[src/rtl/tlp_tx_source_if.sv]
`default_nettype none
// ============================================================================
// Module  : tlp_tx_source_if
// Brief   : Command, ingress-FIFO push and counter-readout bundle for the
//           transaction-layer TX traffic source.
// Revision: 1.0  initial release
// ============================================================================
interface tlp_tx_source_if #(
  parameter int DW = 10,
  parameter int LW = 4,
  parameter int CW = 5
);
  // Control and burst command channel
  logic                  init;
  logic                  cmd_valid;
  logic                  cmd_ready;
  logic [1:0]            cmd_port;
  logic [1:0]            cmd_dest;
  logic [LW-1:0]         cmd_len;
  logic [7:0]            cmd_seed;

  // Ingress FIFO side, bit/element i belongs to FIFO i
  logic [3:0]            almost_full;
  logic [3:0]            push_out;
  logic [3:0][DW-1:0]    data_out;
  logic [3:0]            busy;

  // Sent-word counter readout
  logic                  req;
  logic [1:0]            idx;
  logic [CW-1:0]         contador;
  logic                  valid;

  modport master (
    output init, cmd_valid, cmd_port, cmd_dest, cmd_len, cmd_seed,
    output almost_full, req, idx,
    input  cmd_ready, push_out, data_out, busy, contador, valid
  );

  modport slave (
    input  init, cmd_valid, cmd_port, cmd_dest, cmd_len, cmd_seed,
    input  almost_full, req, idx,
    output cmd_ready, push_out, data_out, busy, contador, valid
  );
endinterface
`default_nettype wire

[src/rtl/tlp_tx_source.sv]
`default_nettype none
// ============================================================================
// Module  : tlp_tx_source
// Brief   : Four independent burst engines feeding the PCIe ingress FIFOs,
//           with almost_full backpressure and saturating sent-word counters.
// Revision: 1.0  initial release
// ============================================================================
module tlp_tx_source #(
  parameter int DW = 10,
  parameter int LW = 4,
  parameter int CW = 5
) (
  input  logic            clk,
  input  logic            reset,
  tlp_tx_source_if.slave  bus
);

  localparam int            c_nport   = 4;
  localparam logic [CW-1:0] c_cnt_max = {CW{1'b1}};

  typedef enum logic [1:0] {
    S_RESET  = 2'd0,
    S_INIT   = 2'd1,
    S_IDLE   = 2'd2,
    S_ACTIVE = 2'd3
  } state_t;

  state_t               state_q;
  logic                 valid_q;
  logic [CW-1:0]        contador_q;

  logic                 w_run;
  logic                 w_clear;
  logic                 w_accept;
  logic [c_nport-1:0]   w_busy;
  logic [c_nport-1:0]   w_busy_nx;
  logic [CW-1:0]        w_cnt [c_nport];

  // Engines only run in IDLE/ACTIVE; raising init there aborts on the same edge.
  assign w_run    = (state_q == S_IDLE) || (state_q == S_ACTIVE);
  assign w_clear  = !w_run || bus.init;

  // Sole combinational output: decoded from registered state and busy.
  assign bus.cmd_ready = w_run && !w_busy[bus.cmd_port];
  assign w_accept      = bus.cmd_valid && bus.cmd_ready;
  assign bus.busy      = w_busy;

  for (genvar gi = 0; gi < c_nport; gi++) begin : g_engine
    logic             busy_q, busy_d;
    logic             push_q, push_d;
    logic [LW-1:0]    rem_q,  rem_d;
    logic [7:0]       pay_q,  pay_d;
    logic [1:0]       dst_q,  dst_d;
    logic [DW-1:0]    data_q, data_d;
    logic [CW-1:0]    cnt_q,  cnt_d;
    logic             w_load;

    // Zero-length commands are accepted but never load the engine.
    assign w_load = w_accept && (bus.cmd_port == 2'(gi)) && (bus.cmd_len != '0);

    // Next-state: the accepted command already pushes its first word on the
    // accept edge, so the first push is visible one cycle after acceptance.
    always_comb begin
      busy_d = busy_q;
      push_d = 1'b0;
      rem_d  = rem_q;
      pay_d  = pay_q;
      dst_d  = dst_q;
      data_d = data_q;
      cnt_d  = cnt_q;
      if (w_clear) begin
        busy_d = 1'b0;
        rem_d  = '0;
        pay_d  = '0;
        dst_d  = '0;
        data_d = '0;
        cnt_d  = '0;
      end else begin
        if (w_load) begin
          dst_d = bus.cmd_dest;
          if (bus.almost_full[gi]) begin
            busy_d = 1'b1;
            rem_d  = bus.cmd_len;
            pay_d  = bus.cmd_seed;
          end else begin
            push_d = 1'b1;
            data_d = DW'({bus.cmd_dest, bus.cmd_seed});
            pay_d  = bus.cmd_seed + 8'd1;
            rem_d  = bus.cmd_len - LW'(1);
            busy_d = (bus.cmd_len != LW'(1));
          end
        end else if (busy_q && !bus.almost_full[gi]) begin
          push_d = 1'b1;
          data_d = DW'({dst_q, pay_q});
          pay_d  = pay_q + 8'd1;
          rem_d  = rem_q - LW'(1);
          busy_d = (rem_q != LW'(1));
        end
        // Count the push on the edge that raises push_out, saturating.
        if (push_d && (cnt_q != c_cnt_max)) begin
          cnt_d = cnt_q + CW'(1);
        end
      end
    end

    // Engine and counter registers.
    always_ff @(posedge clk) begin
      if (reset) begin
        busy_q <= 1'b0;
        push_q <= 1'b0;
        rem_q  <= '0;
        pay_q  <= '0;
        dst_q  <= '0;
        data_q <= '0;
        cnt_q  <= '0;
      end else begin
        busy_q <= busy_d;
        push_q <= push_d;
        rem_q  <= rem_d;
        pay_q  <= pay_d;
        dst_q  <= dst_d;
        data_q <= data_d;
        cnt_q  <= cnt_d;
      end
    end

    assign w_busy[gi]       = busy_q;
    assign w_busy_nx[gi]    = busy_d;
    assign bus.push_out[gi] = push_q;
    assign bus.data_out[gi] = data_q;
    assign w_cnt[gi]        = cnt_q;
  end

  // Global FSM: RESET -> INIT -> IDLE/ACTIVE, with init pulling back to INIT.
  always_ff @(posedge clk) begin
    if (reset) begin
      state_q <= S_RESET;
    end else begin
      case (state_q)
        S_RESET: state_q <= S_INIT;
        S_INIT:  state_q <= bus.init ? S_INIT : S_IDLE;
        default: begin
          if (bus.init) begin
            state_q <= S_INIT;
          end else if (w_busy_nx != '0) begin
            state_q <= S_ACTIVE;
          end else begin
            state_q <= S_IDLE;
          end
        end
      endcase
    end
  end

  // Counter readout: registered snapshot of the selected counter.
  always_ff @(posedge clk) begin
    if (reset) begin
      valid_q    <= 1'b0;
      contador_q <= '0;
    end else if (w_run && bus.req) begin
      valid_q    <= 1'b1;
      contador_q <= w_cnt[bus.idx];
    end else begin
      valid_q    <= 1'b0;
      contador_q <= '0;
    end
  end

  assign bus.valid    = valid_q;
  assign bus.contador = contador_q;

endmodule
`default_nettype wire
[src/flat_wrapper.sv]
// flat-port wrapper written by rule: the top's interface ports become plain ports
module tlp_tx_source_flat 
#(
  parameter int DW = 10,
  parameter int LW = 4,
  parameter int CW = 5
)
  (clk, reset, bus_init, bus_cmd_valid, bus_cmd_port, bus_cmd_dest, bus_cmd_len, bus_cmd_seed, bus_almost_full, bus_req, bus_idx, bus_cmd_ready, bus_push_out, bus_data_out, bus_busy, bus_contador, bus_valid);
  tlp_tx_source_if #(.DW(DW), .LW(LW), .CW(CW)) bus_i ();
  input  logic clk;
  input  logic reset;
  input wire logic [$bits(bus_i.init)-1:0] bus_init;
  input wire logic [$bits(bus_i.cmd_valid)-1:0] bus_cmd_valid;
  input wire logic [$bits(bus_i.cmd_port)-1:0] bus_cmd_port;
  input wire logic [$bits(bus_i.cmd_dest)-1:0] bus_cmd_dest;
  input wire logic [$bits(bus_i.cmd_len)-1:0] bus_cmd_len;
  input wire logic [$bits(bus_i.cmd_seed)-1:0] bus_cmd_seed;
  input wire logic [$bits(bus_i.almost_full)-1:0] bus_almost_full;
  input wire logic [$bits(bus_i.req)-1:0] bus_req;
  input wire logic [$bits(bus_i.idx)-1:0] bus_idx;
  output wire logic [$bits(bus_i.cmd_ready)-1:0] bus_cmd_ready;
  output wire logic [$bits(bus_i.push_out)-1:0] bus_push_out;
  output wire logic [$bits(bus_i.data_out)-1:0] bus_data_out;
  output wire logic [$bits(bus_i.busy)-1:0] bus_busy;
  output wire logic [$bits(bus_i.contador)-1:0] bus_contador;
  output wire logic [$bits(bus_i.valid)-1:0] bus_valid;
  assign bus_i.init = bus_init;
  assign bus_i.cmd_valid = bus_cmd_valid;
  assign bus_i.cmd_port = bus_cmd_port;
  assign bus_i.cmd_dest = bus_cmd_dest;
  assign bus_i.cmd_len = bus_cmd_len;
  assign bus_i.cmd_seed = bus_cmd_seed;
  assign bus_i.almost_full = bus_almost_full;
  assign bus_i.req = bus_req;
  assign bus_i.idx = bus_idx;
  assign bus_cmd_ready = bus_i.cmd_ready;
  assign bus_push_out = bus_i.push_out;
  assign bus_data_out = bus_i.data_out;
  assign bus_busy = bus_i.busy;
  assign bus_contador = bus_i.contador;
  assign bus_valid = bus_i.valid;
  tlp_tx_source #(.DW(DW), .LW(LW), .CW(CW)) u_core (.clk(clk), .reset(reset), .bus(bus_i));
endmodule
[config.mk]
export PLATFORM = ihp-sg13g2
export DESIGN_NAME = tlp_tx_source_flat
export DESIGN_NICKNAME = d
export VERILOG_FILES = /design/src/rtl/tlp_tx_source_if.sv /design/src/rtl/tlp_tx_source.sv /design/src/flat_wrapper.sv
export SDC_FILE = /design/constraint.sdc
export NUM_CORES = 1
export LEC_CHECK = 0
export BUFFER_PORTS_ARGS = -buffer_cell sg13g2_buf_2
export CELL_PAD_IN_SITES_DETAIL_PLACEMENT = 1
export CELL_PAD_IN_SITES_GLOBAL_PLACEMENT = 2
export CORE_MARGIN = 35
export CORE_UTILIZATION = 30
export DETAILED_ROUTE_END_ITERATION = 12
export GPL_ROUTABILITY_DRIVEN = 0
export PLACE_DENSITY = 0.69
export SLEW_MARGIN = 20
export SYNTH_ARGS = -nofsm -noshare
export SYNTH_HDL_FRONTEND = slang
export SYNTH_SLANG_ARGS = --single-unit
[constraint.sdc]
create_clock -name clk -period 3.16 [get_ports clk]
set_input_delay 0.474 -clock clk [delete_from_list [all_inputs] [get_ports clk]]
set_output_delay 0.474 -clock clk [all_outputs]
set_load 0.02 [all_outputs]
# Word-level counts from Yosys, hierarchy flattened
# Index checks and enable logic that the tools add are counted.
# word_totals
output_inout_bits	55
input_bits	27
regBits	132
# op_classes
n_eq_ne	19
add_sub_neg	14
bitwise_logic	2
muxes	78
n_lt_le_gt_ge	2
n_reduce_logical	41
# ops
operator	n
two-way mux 10 bit	12
two-way mux 8 bit	12
two-way mux 4 bit	12
adder 8 x 1 -> 8 bit (second input constant)	5
two-way mux 1 bit	35
adder 5 x 1 -> 5 bit (second input constant)	4
inequality test 4 x 1 -> 1 bit (second input constant)	5
inequality test 5 bit (second input constant)	4
subtractor 4 x 1 -> 4 bit (second input constant)	5
logical AND 1 bit	19
binary-select mux 5 bit (select 2 bit)	1
two-way mux 5 bit	2
equality test 2 bit (second input constant)	4
inequality test 2 bit (second input constant)	4
AND reduction 2 bit	4
nonzero test 2 bit	4
nonzero test 4 bit	2
logical NOT 1 bit	6
equality test 2 x 1 -> 1 bit (second input constant)	2
logical NOT 2 bit	2
two-way mux 2 bit	2
one-hot mux 2 bit (2 select lines)	1
OR reduction 2 bit	2
greater-or-equal comparator 3 bit (second input constant)	1
other kinds (5)	6

# Longest topological paths before layout
# Gate-level depths: netlist of the first run.
# logic_depth
depth_word	13
mapped_depth	11
depth_no_buf	6

# Least setup slack after synthesis of the first run
# Ideal clock, no wire load.
# synth_timing
path_kind	in2reg
startpoint	input bus_cmd_valid
endpoint	register u_core.g_engine[0].data_q[2]
setup_slack_ns	1.513
stages	9
path_buffers	3
arrival_time_ns	1.527
required_ns	3.041
cell_sequence	and2_2 buf_8 nand4_1 buf_4 nor4_2 buf_8 mux2_2 nor2_2 nor2_2
# synth_via
elab_chain_cells	5
elab_cells_between_ends	7
classes_between	eq/ne: 1; mux: 1; reduce/logical: 5
# synth_lines
element	line	source
start, declared	flat_wrapper.sv:13	input wire logic [$bits(bus_i.cmd_valid)-1:0] bus_cmd_valid;
logical AND 1 bit *	tlp_tx_source.sv:45	assign w_accept = bus.cmd_valid && bus.cmd_ready;
logical AND 1 bit * (2 in a row)	tlp_tx_source.sv:59	assign w_load = w_accept && (bus.cmd_port == 2'(gi)) && (bus.cmd_len != '0);
inequality test 2 bit (no line) or nonzero test 2 bit (tied branches)	--	
AND reduction 2 bit (no line)	--	
end signal, assigned	tlp_tx_source.sv:122	data_q <= data_d;
end, declared	tlp_tx_source.sv:54	logic [DW-1:0] data_q, data_d;
# Mark *: on every way between the ends. The rest lies on a longest branch, timed or not.
# A chain may end at the register's enable or synchronous reset.

# Worst setup path after layout of the first run
# layout_timing
startpoint	register u_core.state_q[1]
endpoint	register u_core.g_engine[0].data_q[2]
# layout_via
elab_chain_cells	8
elab_cells_between_ends	14
classes_between	eq/ne: 3; mux: 1; reduce/logical: 10
# layout_lines
element	line	source
start, declared	tlp_tx_source.sv:28	state_t state_q;
start signal, assigned	tlp_tx_source.sv:141	S_INIT: state_q <= bus.init ? S_INIT : S_IDLE;
equality test 2 bit	tlp_tx_source.sv:40	assign w_run = (state_q == S_IDLE) || (state_q == S_ACTIVE);
logical OR 1 bit *	tlp_tx_source.sv:40	
logical AND 1 bit	tlp_tx_source.sv:44	assign bus.cmd_ready = w_run && !w_busy[bus.cmd_port];
logical AND 1 bit	tlp_tx_source.sv:45	
logical AND 1 bit (2 in a row)	tlp_tx_source.sv:59	
inequality test 2 bit (no line) or nonzero test 2 bit (tied branches)	--	
AND reduction 2 bit (no line)	--	
# Marked as above.

==> flow_results.org, run 1 <==
** STA
- Counting I/O delays and the setup requirement, the final critical path takes 1940 ps.
- Adding up every negative setup slack in the final design gives 0 ps.
- Post-layout worst setup margin :: 1220 ps
- Setup repair after global routing left no endpoint under its margin.
- In this run the tightest slew margin relative to its limit is 0.771.
- In the finished design, the share of the clock period the worst path needs comes to 0.614.
- At the pin with the least slew margin, the transition time is 574 ps.
- Setup skew after layout :: 9.82 ps
- Timing would allow up to 0.516 GHz.
- Final Setup Violations :: 0
- Final hold vios :: 0
- Final slew viol count :: 0
- The max-fanout violation count was 1.
- Hold slack :: 246 ps

** Routing
- Detailed Route WL :: 33.9 mm
- Metal2 Routed Length :: about 18 mm
- Dividing the detail-routed wire length by the instance count gives ~30 um.
- In the detailed route, the total length drawn on Metal3 is 15.3 mm.
- For this run, design rule violations remaining after detail routing come to 0.
- Using the TritonRoute via totals, the vias-per-cell ratio works out to 5.64.
- DRT Pass-1 Iters :: 4
- DR WL Metal4 :: 332 um
- In this run, the number of DRC markers left after iteration 0 of detailed routing was 149.
- The detailed router placed 6,487 vias in this run.
- Number of nets still failing antenna checks after routing :: 0

** Power
- Final total power :: about 4.6 mW
- The analysis attributes to cell leakage a power of 1860 nW.
- For this design the ratio of total power to cell area is 265 nW/um^2.
- Maximum vdd drop :: 5480 uV

** Setup path
- For the worst setup path, the data required time is between 3000 and 4000 ps.
- The worst setup path is of the flip-flop to flip-flop kind.
- Worst setup SP type :: flip-flop
- Worst Path Max Fanout :: 8
- Capturing element type of the critical path :: flip-flop
- Data arrival time of the worst path :: 2190 ps

** Yosys
- In this run the mean area of a mapped cell was between 15 and 20 um^2.
- Portion of the post-synthesis area used by sequential elements :: 0.449
- Top area cells in the synthesized netlist :: dfrbpq_1 45%, nor2_1 7.8%, mux2_1 5.2%
- For this run, the number of Yosys warnings is 1.
- The synthesized design contains 132 register bits.
- Post-Syn Instances :: 913
- Of the post-synthesis cell area, the dominant cell type holds 0.449.
- Cell Area, Synth :: 14,400 um^2
- The largest total area in the synthesized netlist belongs to dfrbpq_1.
- In this run, distinct cell masters in the synthesized netlist total 37.

** Floorplan
- The floorplan step defined a die boundary enclosing roughly 84,000 um^2.
- Across the placement rows, the number of tap cells is 0.
- For this configuration, the core starts out at a cell density of 0.306.
- The die is 289 um wide.
- # rows :: between 50 and 60
- Core footprint :: 47,200 um^2
- During I/O placement, the number of pins put on the boundary was 82.
- Measured along the y axis, the die boundary spans 289 um.

** Clocking
- CTS H-tree depth :: 5
- Post-CTS clock slew at the launch and capture registers of the worst setup and hold paths :: 30 ps
- Clock buffer count from CTS :: between 40 and 50
- The clock reaches the later pin of the worst-skew pair after around 370 ps.
- Buffers inserted to repair hold after CTS numbered 0.
- Max Buffers Root-to-Sink :: 3
- Library cell used as clock root buffer :: buf_8
- Number of sinks driven by the clock tree :: 132
- Clock tree from TritonCTS :: built
- The number of setup buffers added after CTS is 0.
- Resized cells post-CTS :: 0

** Global route
- The via count of the first global-routing pass came to 7,185.
- Summed over all layers, the global routing overflow is 0.
- Overall Global Routing Usage :: 0.0535
- Number of antenna violations at the first check in global routing :: 0
- The first global-routing pass estimated about 52 mm of wire.
- Maximum number of pins on one net before global-route repair :: 17

** Layout
- In the final layout, the share of cells above drive strength 1 is 0.134.
- The finished layout holds 1,150 standard cells, fillers aside.
- Leading cell type in the layout, fill and taps excluded :: nor2_1
- Relative to the synthesized area, the layout overhead comes to 19.2%.
- The net count of the finished layout is between 1,000 and 1,500.
- Across the whole layout, storage elements account for 6470 um^2.
- After filler insertion, the fill cell instance count of the layout stands at 3,374.
- Summing all non-filler instances in the final layout gives an area of 17,200 um^2.
- At the end of the flow the core is filled with cells to 0.364.
- Area of the multi-input gates :: between 6000 and 7000 um^2
- 0 antenna diodes ended up in the layout.
- The top cell types in the final layout, fill and taps aside, are 154 x nor2_1, 132 x dfrbpq_1, 132 x tiehi.

** Outcome
- Result of the run :: complete, but fails checks
- Violations in the final reports :: max-fanout violations

** Placed design
- DP Wirelength :: roughly 27 mm
- Summing all placed instances gives a cell area of 15,700 um^2.
- Once placement completed, the tool counted placed cells totaling 1,097.
- Number of buffer cells added on primary ports :: 81
- Pre-CTS worst setup slack :: 906 ps

** Worst hold path
- Classification of the worst-slack hold path :: primary input to flip-flop

** Flow run
- Max-cap violations in this run came to 0.
==> synthesized netlist by cell type <==
library cell,count
a21o_1,1
a21oi_1,59
a21oi_2,4
a221oi_1,5
a22oi_1,2
and2_1,22
and2_2,1
and3_1,6
and4_1,9
buf_1,60
buf_2,21
buf_4,8
buf_8,9
dfrbpq_1,132
inv_1,24
mux2_1,41
mux2_2,1
mux4_1,6
nand2_1,40
nand2b_1,14
nand3_1,30
nand3b_1,5
nand4_1,14
nor2_1,154
nor2_2,14
nor2b_1,17
nor3_1,65
nor3_2,2
nor4_1,5
nor4_2,2
o21ai_1,55
or2_1,3
or3_1,2
or4_1,7
tiehi,1
xnor2_1,36
xor2_1,36
==> per-layer routing <==
metal,up-vias,GRT usage,share of wire
Metal3,44,0.0887,0.45
Metal4,0,0,0.0098
Metal1,3518,-,-
Metal5,-,0,0
Metal2,2925,0.129,0.54
==> flip-flops by register name, summed over array words and instances (netlist names) <==
signal and count:
u_core.bus.contador 5, u_core.g_engine.pay_q 32, u_core.state_q 2, u_core.g_engine.busy_q 4
u_core.bus.valid 1, u_core.g_engine.cnt_q 20, u_core.g_engine.push_q 4, u_core.g_engine.dst_q 8
u_core.g_engine.rem_q 16, u_core.g_engine.data_q 40
==> worst max-delay path, stage by stage (launching register included) <==
cell and delay, ps:
dfrbpq_1 250, and2_2 160, nand4_1 240, nor4_2 340
buf_1 240, buf_1 250, mux2_2 230, nor2_2 60
nor2_2 50
==> cell families (layout without fill, tap and decap cells) <==
logic type | Yosys count | count (layout) | synth area share
other | 1 | 132 | 0.000503
AND/OR/NAND/NOR | 412 | 412 | 0.251
multiplexers | 48 | 48 | 0.0688
XOR/XNOR | 72 | 72 | 0.0725
AO/OA/AOI/OAI | 126 | 126 | 0.0832
flip-flops | 132 | 132 | 0.449
buffers and inverters | 122 | 228 | 0.0753
==> worst paths after layout <==
check / slack (ps) / startpoint / cells after the start / endpoint
hold / removal: 250 / bus_init / 2 / u_core.state_q[1]
setup / recovery: 1220 / u_core.state_q[1] / 8 / u_core.g_engine[0].data_q[2]
hold reg to reg: 300 / u_core.g_engine[0].rem_q[3] / 2 / u_core.g_engine[0].rem_q[3]
setup reg to reg: 1220 / u_core.state_q[1] / 8 / u_core.g_engine[0].data_q[2]
==> final cells by class <==
class                           count  share of cell area
Sequential cell                   132               0.376
Timing Repair Buffer              151              0.0723
Tie cell                          132              0.0558
Clock buffer                       49              0.0875
Clock inverter                      4             0.00127
Multi-Input combinational cell    658               0.399
Inverter                           24             0.00760
==> where the power goes <==
group | internal (mW) | total, mW | switching [mW]
Sequential | 2.27 | 2.27 | 0.00122
Clock | 1.50 | 2.15 | 0.646
Combinational | 0.0468 | 0.137 | 0.0901
Power figures use the tool's default switching activity.
==> run 2: changes to the inputs <==
Clock period 3.16 ns to 1.8 ns, I/O delays scaled along.
==> run 2 against run 1 <==
The run still ends with max-fanout violations unresolved. Die area unchanged. Wire length up 1.9%. Largest cell class unchanged. Clock power up 75%. Register-to-register slack worse by 1000 ps. Final cell count up 2.3%. Sequential power up 75%. Global-route usage up 0.086 points. First-iteration DRC count up 59%. Critical endpoint is now u_core.g_engine[2].cnt_q[3]. Combinational power up 81%. Setup slack worse by 1000 ps.
==> flow_results.org, run 2 (same netlist as run 1, synthesis figures left out) <==
** Setup path
- Crit Reg-Reg Startpoint :: u_core.state_q[1]
- Category of the critical setup timing path :: flip-flop to flip-flop
- WP data required :: 2050 ps (-1360 ps)
- The arrival time at the worst endpoint was 1820 ps (-370 ps).
- Worst Path Max Fanout :: 8 (unchanged)
- Top cell family by delay on the critical path :: simple AND/OR/NAND/NOR gates
- The buffer and inverter count on the worst path was 1 (-1).
- Cells traversed along the worst timing path :: and2_2 -> nand4_1 -> or4_1 -> a21oi_2 -> buf_1 -> and4_1 -> nor3_1
- The endpoint identified for the worst register-to-register timing path is u_core.g_engine[2].cnt_q[3].
- Number of cells on the worst reg-to-reg path :: 7 (-1)
- Worst path slowest cell :: or4_1
- The worst setup path is captured at a flip-flop.
- The reg-to-reg setup timing slack came to 220 ps (-1000 ps).
- The worst setup path is launched from a flip-flop.
- Longest individual stage delay on the worst path :: 330 ps (about the same)

** Routing
- Detailed Route WL :: 34.5 mm (+1.9%)
- The number of routed nets with antenna violations came to 0 (unchanged).
- The average wire per cell in the routed design was 29.3 um (-0.45%).
- The vias after detailed routing was 6,529 (+0.65%).
- DRC violations left :: 0 (unchanged)
- DRC marker count from the first detailed-route iteration :: 237 (+59%)
- DRT Pass-1 Iters :: 4 (unchanged)
- Via density per instance :: 5.55 (-1.7%)

** Layout
- The filler-free cell count of the finished design was 1,177 (+2.3%).
- Leading cell type in the layout, fill and taps excluded :: nor2_1
- The flip-flop count of the largest register after layout was 40 (unchanged).
- Relative area change from synthesis to final layout :: 21.2%
- The number of fill cells was 3,351 (-0.68%).
- Antenna fix cells :: 0 (unchanged)
- Fraction of final layout cells with drive strength greater than 1 :: 0.146 (+0.0122)
- Largest register by flop count :: u_core.g_engine.data_q
- Commonest non-fill, non-tap cells in the layout :: 154 x nor2_1, 132 x dfrbpq_1, 132 x tiehi
- Net count of the finished layout :: 1,202 (+2.3%)
- Utilization of the core after routing :: 0.371 (+0.00623)
- Top Registers :: u_core.g_engine.data_q (40), u_core.g_engine.pay_q (32), u_core.g_engine.cnt_q (20)
- Cell area after layout :: 17,500 um^2 (+1.7%)

** STA
- The number of setup violations in the final report was 0 (unchanged).
- Relative max-transition margin :: 0.839 (+0.0674)
- Achievable frequency :: 0.634 GHz (+23%)
- The final worst slack was 222 ps (-999 ps).
- Pins over their fanout limit :: 1 (unchanged)
- Final hold vios :: 0 (unchanged)
- The setup clock skew after layout is 33.4 ps (+23.6 ps).
- Final cycle utilization of the critical path :: 0.877 (+0.263)
- Setup repair after global routing left no endpoint under its margin.
- Hold slack :: 58.8 ps (-187 ps)
- The total count of max-transition violations in the final report was 0 (unchanged).
- Slew of the pin with the lowest slew margin :: 405 ps (-169 ps)
- The post-route setup TNS is 0 ps (unchanged).
- The clock period minus worst slack came to 1580 ps (-361 ps).

** Worst hold path
- The path class of the tightest hold or removal check is primary input to flip-flop.
- The count of cells along the worst hold path was 2 (unchanged).
- Hold worst-path end :: u_core.state_q[1]
- Worst Hold Launch :: bus_init

** Flow run
- Number of violations of the max-capacitance limit :: 0 (unchanged)

** Global route
- Maximum number of pins on one net before global-route repair :: 17 (unchanged)
- The initial antenna violation count was 0 (unchanged).
- The global-route congestion overflow total was 0 (unchanged).
- Overall Global Routing Usage :: 0.0544 (+0.000860)
- The via count of the first global-routing pass was 7,264 (+1.1%).
- The global-route wire length before repair came to 52.4 mm (+1.2%).

** Placed design
- Pre-CTS worst setup slack :: 73.5 ps (-833 ps)
- The placed wire-length estimate was 27.5 mm (+2.9%).
- The number of I/O port buffers was 81 (unchanged).
- The total instance count after detailed placement is 1,124 (+2.5%).
- The standard cell area after detailed placement came to 16,000 um^2 (+1.9%).

** Outcome
- The run finished, with violations left.
- The final reports fail on max-fanout violations.

** Floorplan
- Core footprint :: 47,200 um^2 (unchanged)
- Die outline area :: 83,600 um^2 (unchanged)
- The inserted tap cell count was 0 (unchanged).
- The y dimension of the die came to 289 um (unchanged).
- Initial core utilization :: 0.306 (unchanged)
- The I/O pin count is 82 (unchanged).
- DIE WIDTH :: 289 um (unchanged)
- # rows :: 57 (unchanged)

** Power
- Maximum vdd drop :: 6600 uV (+20%)
- Final total power :: 7.98 mW (+75%)
- Leak Pwr :: 1840 nW (-0.90%)
- Power per unit of standard cell area :: 457 nW/um^2 (+72%)

** Clocking
- Clock tree synthesis selected as its root buffer the cell buf_8.
- Resized cells post-CTS :: 0 (unchanged)
- Cts-stage hold buffer count :: 0 (unchanged)
- Clock buffer count from CTS :: 49 (unchanged)
- CTS H-tree depth :: 5 (unchanged)
- Post-CTS Setup Repair Bufs :: 0 (unchanged)
- The clock-pin slew on the worst setup and hold paths came to 30 ps (about the same).
- Max Buffers Root-to-Sink :: 3 (unchanged)
- Clk Latency, worst-skew pair :: 390 ps (+20 ps)
- Number of sinks driven by the clock tree :: 132 (unchanged)
- TritonCTS built the clock tree.
run 2: changes by cell type in the layout (fill, tap and decap cells not counted), sizes merged:
cell and change:
buf +27
run 2: cell type report:
class / instances / area, um^2 / area share
multi-input combinational: 658 / 6860 / 0.392
sequential: 132 / 6470 / 0.370
timing repair buffer: 178 / 1540 / 0.0879
clock buffer: 49 / 1500 / 0.0861
tie: 132 / 958 / 0.0548
inverter: 24 / 131 / 0.00748
clock inverter: 4 / 21.8 / 0.00125
run 2: report_power, final:
group	internal, mW	switching, mW	total [mW]
Combinational	0.0865	0.161	0.248
Clock	2.64	1.11	3.76
Sequential	3.98	0.00139	3.98
run 2: worst max-delay path by stage:
stage / from / to / slack [ps] / depth (start not counted)
2_1_floorplan: bus_cmd_valid / u_core.g_engine[0].data_q[2] / 360 / 9
3_3_place_gp: bus_cmd_len[2] / u_core.state_q[0] / 80 / 7
3_5_place_dp: bus_cmd_valid / u_core.g_engine[2].cnt_q[3] / 70 / 8
4_1_cts: u_core.state_q[1] / u_core.g_engine[0].data_q[2] / 220 / 7
5_1_grt: u_core.state_q[1] / u_core.state_q[0] / 120 / 7
6_report: u_core.state_q[1] / u_core.g_engine[2].cnt_q[3] / 220 / 7
run 2: layer usage:
| metal | wire [um] | global-route usage | share of wire | vias to the layer above |
|---|---|---|---|---|
| Metal5 | 0 | 0 | 0 | - |
| Metal4 | 181 | 0 | 0.0052 | 0 |
| Metal3 | 15100 | 0.0867 | 0.44 | 23 |
| Metal2 | 19300 | 0.136 | 0.56 | 2949 |
| Metal1 | - | - | - | 3557 |
run 2: worst reg2reg max path, stage delays in order, from the launching register on:
cell	delay (ps)
dfrbpq_1	190
and2_2	130
nand4_1	240
or4_1	330
a21oi_2	130
buf_1	190
and4_1	210
nor3_1	40
==> run 3: changes to the inputs <==
--- a/config.mk
+++ b/config.mk
@@ -9,8 +9,8 @@
 export CELL_PAD_IN_SITES_DETAIL_PLACEMENT = 1
 export CELL_PAD_IN_SITES_GLOBAL_PLACEMENT = 2
-export CORE_MARGIN = 35
 export CORE_UTILIZATION = 30
 export DETAILED_ROUTE_END_ITERATION = 12
 export GPL_ROUTABILITY_DRIVEN = 0
+export MAX_ROUTING_LAYER = Metal4
 export PLACE_DENSITY = 0.69
 export SLEW_MARGIN = 20
==> constraint.sdc (replaced) <==
create_clock -name clk -period 1.8 [get_ports clk]
set_input_delay 0.09 -clock clk [delete_from_list [all_inputs] [get_ports clk]]
set_output_delay 0.09 -clock clk [all_outputs]
set_load 0.02 [all_outputs]
==> run 3 against run 2 <==
The flow finishes with violations (negative hold slack, max-fanout violations). Final cell count is 0.34% lower. Combinational power is 2% higher. Worst hold slack worse by 62 ps. Critical path depth stayed put. Final area hardly changed. Wire length is 5.9% lower. Global-route usage is 4.0 points higher. Critical endpoint is now u_core.g_engine[1].data_q[0]. Total power is 0.26% higher. Utilization hardly changed. Largest power group unchanged. Via count is 1.9% higher. Register-to-register slack hardly changed. Sequential power hardly changed.
==> flow_results.org, run 3 (same netlist as run 1, synthesis figures left out) <==
** Setup path
- The arrival time at the worst endpoint came to 1830 ps (about the same).
- The critical path required time was 2050 ps (about the same).
- STA classifies the critical path startpoint as a flip-flop.
- Capturing element type of the critical path :: flip-flop
- The critical path is of the flip-flop to flip-flop type.
- Worst Path Max Fanout :: 8 (unchanged)

** Clocking
- The worst-case clock buffer depth was 3 (unchanged).
- The count of H-tree levels built during CTS is 5 (unchanged).
- Number of sinks driven by the clock tree :: 132 (unchanged)
- The clock latency of the later-clocked register in the worst-skew pair came to 380 ps (about the same).
- The tree is rooted in a buf_8.
- TritonCTS built the clock tree.
- Clock buffer count from CTS :: 49 (unchanged)
- The clock-pin slew on the worst setup and hold paths was 20 ps (about the same).
- The number of gates resized after CTS is 0 (unchanged).

** Placed design
- Pre-CTS worst setup slack :: 91.3 ps (+17.9 ps)
- DP Wirelength :: 25.3 mm (-7.8%)
- Number of buffer cells added on primary ports :: 81 (unchanged)

** STA
- The final worst slack was 215 ps (-6.58 ps).
- Achievable frequency :: 0.631 GHz (-0.42%)
- Min cycle time layout :: 1580 ps (+6.58 ps)
- RSZ-0062 raised after global routing :: false
- The final hold slack came to -3.40 ps (-62.2 ps).
- Relative max-transition margin :: 0.831 (-0.00760)
- The number of setup violations in the final report was 0 (unchanged).
- Slew of the pin with the lowest slew margin :: 424 ps (+19.1 ps)
- Pins over their fanout limit :: 1 (unchanged)
- The hold violation count in the final report came to 1 (+1).
- The post-route setup TNS came to 0 ps (unchanged).
- The total count of max-transition violations in the final report came to 0 (unchanged).
- The part of the cycle the worst path needs came to 0.880 (+0.00366).
- The setup clock skew after layout was 14.2 ps (-19.2 ps).

** Routing
- Routed wire per std cell :: 27.7 um (-5.6%)
- The number of violations reported at the end of detailed-routing iteration 0 is 238 (+0.42%).
- The vias after detailed routing was 6,653 (+1.9%).
- DRC violations left :: 0 (unchanged)
- The aggregate routed wire length is 32.5 mm (-5.9%).
- DRT Pass-1 Iters :: 4 (unchanged)
- The number of routed nets with antenna violations is 0 (unchanged).
- Via density per instance :: 5.67 (+2.2%)

** Layout
- Filler Cells Inserted :: 3,401 (+1.5%)
- Net count of the finished layout :: 1,198 (-0.33%)
- More flip-flops sit in one register than any other, and that register is u_core.g_engine.data_q.
- Top Registers :: u_core.g_engine.data_q (40), u_core.g_engine.pay_q (32), u_core.g_engine.cnt_q (20)
- The library cells used most frequently in the layout, excluding fill and tap cells, are 154 x nor2_1, 132 x dfrbpq_1, 132 x tiehi.
- The number of antenna cells inserted is 0 (unchanged).
- The flip-flop count of the largest register after layout was 40 (unchanged).
- The library cell used most frequently in the layout, excluding fill and tap cells, is nor2_1.
- The final core area utilization was 0.371 (about the same).
- Fraction of final layout cells with drive strength greater than 1 :: 0.150 (+0.00391)
- Relative area change from synthesis to final layout :: 21.3% (about the same)

** Power
- Leak Pwr :: 1830 nW (-0.40%)
- The overall power consumption was 8.01 mW (+0.26%).
- The power density relative to cell area was 458 nW/um^2 (+0.19%).
- Maximum vdd drop :: 8380 uV (+27%)

** Floorplan
- Floorplan die height :: 254 um (-12%)
- DIE WIDTH :: 254 um (-12%)
- Die outline area :: 64,600 um^2 (-23%)
- The initial cell density of the core was 0.306 (unchanged).
- The placeable core region was 47,200 um^2 (unchanged).
- # rows :: 57 (unchanged)
- The I/O pin count was 82 (unchanged).
- The inserted tap cell count was 0 (unchanged).

** Global route
- First-pass GRT wire length :: 51.0 mm (-2.7%)
- Overflow after GRT :: 0 (unchanged)
- Overall Global Routing Usage :: 0.0940 (+0.0396)
- Number of antenna violations at the first check in global routing :: 0 (unchanged)
- The via count of the first global-routing pass was 7,409 (+2.0%).
- The maximum number of pins on one net before global-route repair came to 17 (unchanged).

** Outcome
- Result of the run :: complete, but fails checks
- The checks that failed: negative hold slack, max-fanout violations.

** Worst hold path
- Classification of the worst-slack hold path :: primary input to flip-flop

** Flow run
- The max-capacitance violation count came to 0 (unchanged).
## run 3: changes by cell type in the layout (fill, tap and decap cells not counted), sizes merged
cell         delta
dlygate4sd3     +5
buf             -9
## run 3: path summary, 6_finish.rpt
path	start	endpoint	slack, ps	depth (start not counted)
setup / recovery	u_core.state_q[1]	u_core.g_engine[1].data_q[0]	220	7
hold / removal	bus_almost_full[2]	u_core.g_engine[2].data_q[2]	-3	3
setup reg to reg	u_core.state_q[1]	u_core.g_engine[1].data_q[0]	220	7
hold reg to reg	u_core.g_engine[2].rem_q[3]	u_core.g_engine[2].rem_q[3]	300	2
## run 3: metal layers
metal / routed length (um) / track usage
Metal2: 17200 / 0.163
Metal3: 15000 / 0.114
Metal4: 246 / 0
Metal5: 0 / -
## run 3: timing repair
item	CTS	global route
hold endpoints to repair	9	0
setup buffers	0	1
setup endpoints to repair	0	3
hold buffers	5	0
## run 3: metrics by stage
step / hold WS [ps] / instances / instance area [um^2]
finish: -3.40 / 1173 / 17500
global route: 12.2 / 1173 / 17500
CTS: 6.83 / 1172 / 17500
detailed placement: 241 / 1114 / 15900
global placement: 231 / 1114 / 15900
floorplan: 149 / 1044 / 15400
## run 3: where the power goes
group,internal (mW),switching [mW]
Clock,2.64,1.13
Sequential,3.98,0.00235
Combinational,0.0909,0.161
## run 3: worst max-delay path: stages (launching register included)
cell,delay [ps]
dfrbpq_1,250
and2_2,170
and4_1,230
and2_1,180
buf_1,250
mux2_1,230
nor2_1,120
nor3_1,60
## run 3: cell type report
| type | instances | area, um^2 | area share |
|---|---|---|---|
| multi-input cells | 658 | 6860 | 0.392 |
| flip-flops and latches | 132 | 6470 | 0.370 |
| clock buffers | 49 | 1500 | 0.0860 |
| inverters | 24 | 131 | 0.00747 |
| repair buffers | 174 | 1550 | 0.0886 |
| clock inverters | 4 | 21.8 | 0.00124 |
| tie cells | 132 | 958 | 0.0548 |
